$ cat config.mk
export PLATFORM = asap7
export DESIGN_NAME = pixel_out_stream
export DESIGN_NICKNAME = d
export VERILOG_FILES = /design/src/rtl/pixel_out_stream_pkg.sv /design/src/rtl/pixel_sat_round.sv /design/src/rtl/pixel_out_stream.sv
export SDC_FILE = /design/constraint.sdc
export NUM_CORES = 2
export LEC_CHECK = 0
export ABC_AREA = 1
export BUFFER_PORTS_ARGS = -buffer_cell BUFx3_ASAP7_75t_R
export CORE_ASPECT_RATIO = 0.7
export CORE_MARGIN = 0.5
export CORE_UTILIZATION = 35
export CORNER = WC
export DETAILED_ROUTE_END_ITERATION = 8
export PLACE_DENSITY_LB_ADDON = 0.08
export SLEW_MARGIN = 15
export SYNTH_ARGS = -nofsm -noshare
export SYNTH_HDL_FRONTEND = slang
export SYNTH_HIERARCHICAL = 1
export SYNTH_MINIMUM_KEEP_SIZE = 0
export SYNTH_SLANG_ARGS = --single-unit
$ cat constraint.sdc
# times in ps, capacitances in fF
create_clock -name clk -period 1030 [get_ports clk]
set_clock_uncertainty 15 [all_clocks]
set_input_delay 257.5 -clock clk [delete_from_list [all_inputs] [get_ports clk]]
set_output_delay 257.5 -clock clk [all_outputs]
set_load 0.5 [all_outputs]
$ cat src/rtl/pixel_out_stream_pkg.sv
// Shared definitions for the 8x8 reconstruction / output path.
// Holds the pixel-block geometry and the read-side FSM state encoding so that
// every block working on 8x8 tiles agrees on them.
package pixel_out_stream_pkg;

   localparam int unsigned BLK_PIX = 64;  // pixels per 8x8 block
   localparam int unsigned BLK_AW  = 6;   // address width for one block

   typedef enum logic {
      R_IDLE = 1'b0,
      R_SEND = 1'b1
   } rd_state_e;

endpackage

$ cat src/rtl/pixel_sat_round.sv
// Fixed-point to unsigned 8-bit pixel conversion (purely combinational).
// Rounds half-up by adding 2^(FRAC_BITS-1), arithmetic-shifts right by FRAC_BITS,
// then clamps into 0..255.
// Ports:
//   val_i  24-bit signed fixed-point value, FRAC_BITS fractional bits
//   pix_o  8-bit unsigned saturated pixel
// FRAC_BITS must be at least 1.
module pixel_sat_round #(
   parameter int unsigned FRAC_BITS = 16
) (
   input  logic [23:0] val_i,
   output logic [7:0]  pix_o
);

   localparam logic signed [24:0] HALF = 25'sd1 <<< (FRAC_BITS - 1);

   // One guard bit so the rounding add cannot wrap near full scale.
   logic signed [24:0] sum;
   logic signed [24:0] quo;

   always_comb begin
      sum = $signed({val_i[23], val_i}) + HALF;
      quo = sum >>> FRAC_BITS;
      if (quo[24]) begin
         pix_o = 8'h00;
      end else if (quo > 25'sd255) begin
         pix_o = 8'hFF;
      end else begin
         pix_o = quo[7:0];
      end
   end

endmodule

$ cat src/rtl/pixel_out_stream.sv
// Ping-pong output buffer between the reconstruction stage and a valid/ready
// pixel stream. Pixels are converted to u8 on write, a block is committed with
// block_c_done and then streamed in address order 0..63.
// Ports:
//   clk, rst                 clock, asynchronous active-high reset
//   pixel_addr/val/we        pixel write into the current write bank
//   block_c_done             commit the write bank (one-cycle pulse)
//   m_valid/m_ready/m_data   output pixel stream, m_last marks pixel 63
//   overrun                  sticky: write/commit dropped because write bank full
//   blocks_out               number of blocks fully streamed (wraps)
module pixel_out_stream
   import pixel_out_stream_pkg::*;
#(
   parameter int unsigned FRAC_BITS = 16,
   parameter int unsigned CNT_W     = 16
) (
   input  logic              clk,
   input  logic              rst,
   input  logic [BLK_AW-1:0] pixel_addr,
   input  logic [23:0]       pixel_val,
   input  logic              pixel_we,
   input  logic              block_c_done,
   output logic              m_valid,
   input  logic              m_ready,
   output logic [7:0]        m_data,
   output logic              m_last,
   output logic              overrun,
   output logic [CNT_W-1:0]  blocks_out
);

   localparam logic [BLK_AW-1:0] LAST_PIX = BLK_AW'(BLK_PIX - 1);

   logic [7:0] pix_conv;
   logic [7:0] bank_mem [2][BLK_PIX];

   logic [BLK_PIX-1:0] mask_q [2];
   logic [BLK_PIX-1:0] mask_d [2];
   logic [1:0]         full_q, full_d;
   logic               wr_bank_q, wr_bank_d;
   logic               rd_bank_q, rd_bank_d;
   logic [BLK_AW-1:0]  rd_cnt_q, rd_cnt_d;
   rd_state_e          state_q, state_d;
   logic               m_valid_q, m_valid_d;
   logic [7:0]         m_data_q, m_data_d;
   logic               m_last_q, m_last_d;
   logic               overrun_q, overrun_d;
   logic [CNT_W-1:0]   blocks_q, blocks_d;

   logic               wr_blocked, write_ok, commit_ok;
   logic               handshake, release_blk;
   logic [BLK_PIX-1:0] rd_mask;
   logic [7:0]         rd_pix;

   pixel_sat_round #(
      .FRAC_BITS(FRAC_BITS)
   ) u_sat (
      .val_i(pixel_val),
      .pix_o(pix_conv)
   );

   // Bank data carries no reset; the mask decides what is valid.
   always_ff @(posedge clk) begin
      if (write_ok) begin
         bank_mem[wr_bank_q][pixel_addr] <= pix_conv;
      end
   end

   always_comb begin
      wr_blocked  = full_q[wr_bank_q];
      write_ok    = pixel_we & ~wr_blocked;
      commit_ok   = block_c_done & ~wr_blocked;
      handshake   = m_valid_q & m_ready;
      release_blk = handshake & (rd_cnt_q == LAST_PIX);

      full_d    = full_q;
      mask_d    = mask_q;
      wr_bank_d = wr_bank_q;
      rd_bank_d = rd_bank_q;
      rd_cnt_d  = rd_cnt_q;
      state_d   = state_q;
      blocks_d  = blocks_q;
      overrun_d = overrun_q | (wr_blocked & (pixel_we | block_c_done));

      // Write side. A commit in the same cycle as a write still sees the
      // write, since both target wr_bank_q on this edge.
      if (write_ok) begin
         mask_d[wr_bank_q][pixel_addr] = 1'b1;
      end
      if (commit_ok) begin
         full_d[wr_bank_q] = 1'b1;
         wr_bank_d         = ~wr_bank_q;
      end

      // Read side. The released bank is full, so it can never be the bank a
      // commit or write touches on the same edge.
      case (state_q)
         R_IDLE: begin
            if (full_q[rd_bank_q]) begin
               state_d  = R_SEND;
               rd_cnt_d = '0;
            end
         end
         R_SEND: begin
            if (release_blk) begin
               full_d[rd_bank_q] = 1'b0;
               mask_d[rd_bank_q] = '0;
               rd_bank_d         = ~rd_bank_q;
               blocks_d          = blocks_q + CNT_W'(1);
               rd_cnt_d          = '0;
               state_d           = full_q[~rd_bank_q] ? R_SEND : R_IDLE;
            end else if (handshake) begin
               rd_cnt_d = rd_cnt_q + BLK_AW'(1);
            end
         end
         default: state_d = R_IDLE;
      endcase

      // Outputs are registered from the next read position; the bank being
      // read is full, so its data and mask are stable across this edge.
      rd_mask   = mask_q[rd_bank_d];
      rd_pix    = bank_mem[rd_bank_d][rd_cnt_d];
      m_valid_d = (state_d == R_SEND);
      m_data_d  = (m_valid_d && rd_mask[rd_cnt_d]) ? rd_pix : 8'h00;
      m_last_d  = m_valid_d && (rd_cnt_d == LAST_PIX);
   end

   always_ff @(posedge clk or posedge rst) begin
      if (rst) begin
         mask_q[0] <= '0;
         mask_q[1] <= '0;
         full_q    <= '0;
         wr_bank_q <= 1'b0;
         rd_bank_q <= 1'b0;
         rd_cnt_q  <= '0;
         state_q   <= R_IDLE;
         m_valid_q <= 1'b0;
         m_data_q  <= '0;
         m_last_q  <= 1'b0;
         overrun_q <= 1'b0;
         blocks_q  <= '0;
      end else begin
         mask_q    <= mask_d;
         full_q    <= full_d;
         wr_bank_q <= wr_bank_d;
         rd_bank_q <= rd_bank_d;
         rd_cnt_q  <= rd_cnt_d;
         state_q   <= state_d;
         m_valid_q <= m_valid_d;
         m_data_q  <= m_data_d;
         m_last_q  <= m_last_d;
         overrun_q <= overrun_d;
         blocks_q  <= blocks_d;
      end
   end

   assign m_valid    = m_valid_q;
   assign m_data     = m_data_q;
   assign m_last     = m_last_q;
   assign overrun    = overrun_q;
   assign blocks_out = blocks_q;

endmodule

==> flow_metrics.env <==
export IMPL_status="completed"
export IMPL_path_cells="NAND2x1 > OA21x2 > AND2x2 > NOR2x1 > OAI21x1 > BUFx6f > BUFx2 > AOI21x1 > AOI21x1 > OAI21x1 > AOI21x1 > NOR3x1 > NAND2x1 > NAND2x2 > NOR2x2"
export IMPL_ir_drop_v=0.00245
export IMPL_die_w_um=59.9
export IMPL_rsz0062_at_grt="no"
export IMPL_synthCells=6562
export IMPL_critPathLaunchType="flop"
export IMPL_arrival_ps=949
export IMPL_finalHoldViolations=0
export IMPL_layout_commonest_cell="NOR2x1"
export IMPL_grt_max_degree=61
export IMPL_synthTopCellsByArea="DFFHQNx1 35%, NOR2x1 16%, AO21x1 14%"
export IMPL_power_frac_seq_pct=25.1
export IMPL_wirelength_mm=22.9
export IMPL_remaining_drc_errors=0
export IMPL_die_h_um=42.3
export IMPL_grt_pass1_vias=48263
export IMPL_vias=56823
export IMPL_synth_adder_area_share_pct=0
export IMPL_p_switching_mw=2.00
export IMPL_worst_ep_required_time_ps=1111
export IMPL_synth_distinct_cells=34
export IMPL_tightest_slew_ps=260
export IMPL_synth_compound_area_share_pct=29.2
export IMPL_cts_buffer_depth=3
export IMPL_slowest_delay_ps=141
export IMPL_max_cap_violations=0
export IMPL_swShare_pct=43.6
export IMPL_period_minus_slack_ps=868
export IMPL_yosysTopAreaCell="DFFHQNx1"
export IMPL_cp_common_cell="AOI21x1"
export IMPL_p_per_area_nw_per_um2=5090
export IMPL_wl_per_cell_um=3.22
export IMPL_dp_cells=6920
export IMPL_synth_xor_area_share_pct=0.377
export IMPL_avgSynthCellArea_um2=0.130
export IMPL_cts_root_buf="BUFx16f"
export IMPL_p_comb_share_pct=52.1
export IMPL_cts_tree="built"
export IMPL_hp_class="flop to flop"
export IMPL_synth_top_area_share_pct=35.1
export IMPL_ant_nets=0
export IMPL_synthSimpleGateAreaFrac_pct=21.7
export IMPL_max_freq_ghz=1.15
export IMPL_finalSetupViolCount=0
export IMPL_drt_first_pass_iters=5
export IMPL_end_kind="flop"
export IMPL_core_um2=2420
export IMPL_path_clk_slew_ps=22
export IMPL_postCtsHoldBufs=0
export IMPL_dr_first_iter_drc_count=836
export IMPL_port_buffer_count=46
export IMPL_grt_usage_pct=10.5
export IMPL_gp_congestion=0.564
export IMPL_cts_setup_buffers=0
export IMPL_ys_seq_elements=1189
export IMPL_yosysSeqAreaShare_pct=42.4
export IMPL_post_cts_resized=0
export IMPL_dieArea_um2=2530
export IMPL_p_int_mw=2.58
export IMPL_clkSinkCount=1189
export IMPL_hold_path_depth=1
export IMPL_instances_no_fill=7106
export IMPL_clk_latency_ps=140
export IMPL_num_antenna_cells=0
export IMPL_grt_remaining_overflow=0
export IMPL_post_route_period_util_pct=84.3
export IMPL_maxSlewViolCount=0
export IMPL_p_leak_nw=10600
export IMPL_finalNetCount=6625
export IMPL_clkPwrFrac_pct=22.8
export IMPL_drive_above_1_share_pct=10.2
export IMPL_critical_path_class="flop to flop"
export IMPL_cts_buffers=70
export IMPL_cpMaxStageDelayCell="DFFASRHQNx1"
export IMPL_path_max_fanout=21
export IMPL_final_util_pct=37.4
export IMPL_vias_per_cell=8.00
export IMPL_pin_count=62
export IMPL_finalSetupTns_ps=0
export IMPL_reg2reg_depth=15
export IMPL_h_tree_depth=3
export IMPL_std_cell_rows=152
export IMPL_dpl_hpwl_mm=14.4
export IMPL_final_cell_mix="1567 x NOR2x1, 1345 x AO21x1, 1024 x DFFHQNx1, 575 x AOI21x1, 359 x NAND2x1"
export IMPL_netlist_area_um2=851
export IMPL_grt_pass1_wl_mm=32.4
export IMPL_areaGrowthSynthToFinish_pct=6.07
export IMPL_synth_comb_area_leader="compound AO/OA/AOI/OAI gates"
export IMPL_ys_warnings_count=33
export IMPL_start_util_pct=35.2
export IMPL_slew_headroom_pct=18.7
## metrics by stage
stage               hold WS (ps)  power [mW]  setup slack (ps)  instance area, um2
floorplan                   62.6        3.08               243                 858
global placement            66.7        3.58              57.7                 856
detailed placement          66.2        3.58              58.4                 856
CTS                         66.6        4.61               182                 895
global route                70.5        4.76               138                 902
finish                      65.8        4.59               162                 902
## worst max-delay path, delay by kind of cell (launching register included)
kind	cells	cell delay [ps]
AOI/OAI and AO/OA	6	224
DFF	1	141
and+or+nand+nor	7	269
buffers and inverters	2	136
## state kept, by name, summed over array words and instances, names as in the netlist
| name | count |
|---|---|
| m_last | 1 |
| m_valid | 1 |
| overrun | 1 |
| rd_bank_q | 1 |
| m_data | 8 |
| full_q | 2 |
| bank_mem | 1024 |
| rd_cnt_q | 6 |
| blocks_out | 16 |
| mask_q | 128 |
| wr_bank_q | 1 |
## cell usage after synthesis
| cell | number |
|---|---|
| AND4x1 | 1 |
| AND2x4 | 2 |
| NOR3x2 | 1 |
| AO21x1 | 1345 |
| OR3x1 | 44 |
| AO22x1 | 1 |
| INVx3 | 1 |
| AOI21x1 | 575 |
| AND3x1 | 33 |
| BUFx2 | 428 |
| NOR2x2 | 11 |
| OA21x2 | 160 |
| INVx2 | 4 |
| NAND2x2 | 3 |
| BUFx3 | 71 |
| AND5x1 | 1 |
| BUFx5 | 3 |
| NOR2x1 | 1567 |
| INVx1 | 274 |
| DFFASRHQNx1 | 165 |
| NAND2x1 | 360 |
| OAI21x1 | 358 |
| DFFHQNx1 | 1024 |
| XOR2x2 | 17 |
| OAI22x1 | 1 |
| NAND3x1 | 5 |
| AOI211x1 | 29 |
| AND2x2 | 22 |
| BUFx4 | 4 |
| NOR3x1 | 25 |
| XNOR2x2 | 3 |
| TIEHIx1 | 1 |
| BUFx4f | 15 |
| BUFx6f | 8 |
## metal layers
layer / GRT usage [%] / wire (um)
M7: 0 / 0
M6: 0 / 0
M5: 1.24 / 349
M4: 1.88 / 1340
M3: 19.1 / 9940
M2: 29.4 / 11200
## cell type report
cell class | instances | area (um2)
Tie cell | 165 | 7.22
Clock inverter | 13 | 1.30
Sequential cell | 1189 | 361
Fill cell | 11641 | 1510
Inverter | 279 | 12.6
Multi-Input combinational cell | 4564 | 436
Tap cell | 458 | 13.4
Clock buffer | 117 | 37.8
Timing Repair Buffer | 321 | 32.7
## cells by family (layout without fill, tap and decap cells)
logic type,count (synthesis),after routing
compound gates,2469,2469
simple gates,2075,2075
flops,1189,1189
buf+inv,808,730
xor+xnor,20,20
other cells,1,165
## power groups by stage
stage | clock network (mW) | logic, mW | registers (mW)
3_5_place_dp | 0 | 2.40 | 1.19
5_1_grt | 1.09 | 2.52 | 1.16
2_1_floorplan | 0 | 1.90 | 1.18
3_3_place_gp | 0 | 2.40 | 1.19
4_1_cts | 1.06 | 2.40 | 1.15
6_report | 1.05 | 2.39 | 1.15
## worst paths after layout
| check | startpoint | end | slack (ps) |
|---|---|---|---|
| setup / recovery | rd_bank_q | m_data[6] | 162 |
| min in group asynchronous | rst | mask_q[93] | 134 |
| max in group asynchronous | rst | mask_q[65] | 643 |
| hold reg to reg | overrun | overrun | 66 |
| setup reg to reg | rd_bank_q | m_data[6] | 162 |
| hold / removal | overrun | overrun | 66 |
No activity file was read; power rests on OpenSTA's default activity.
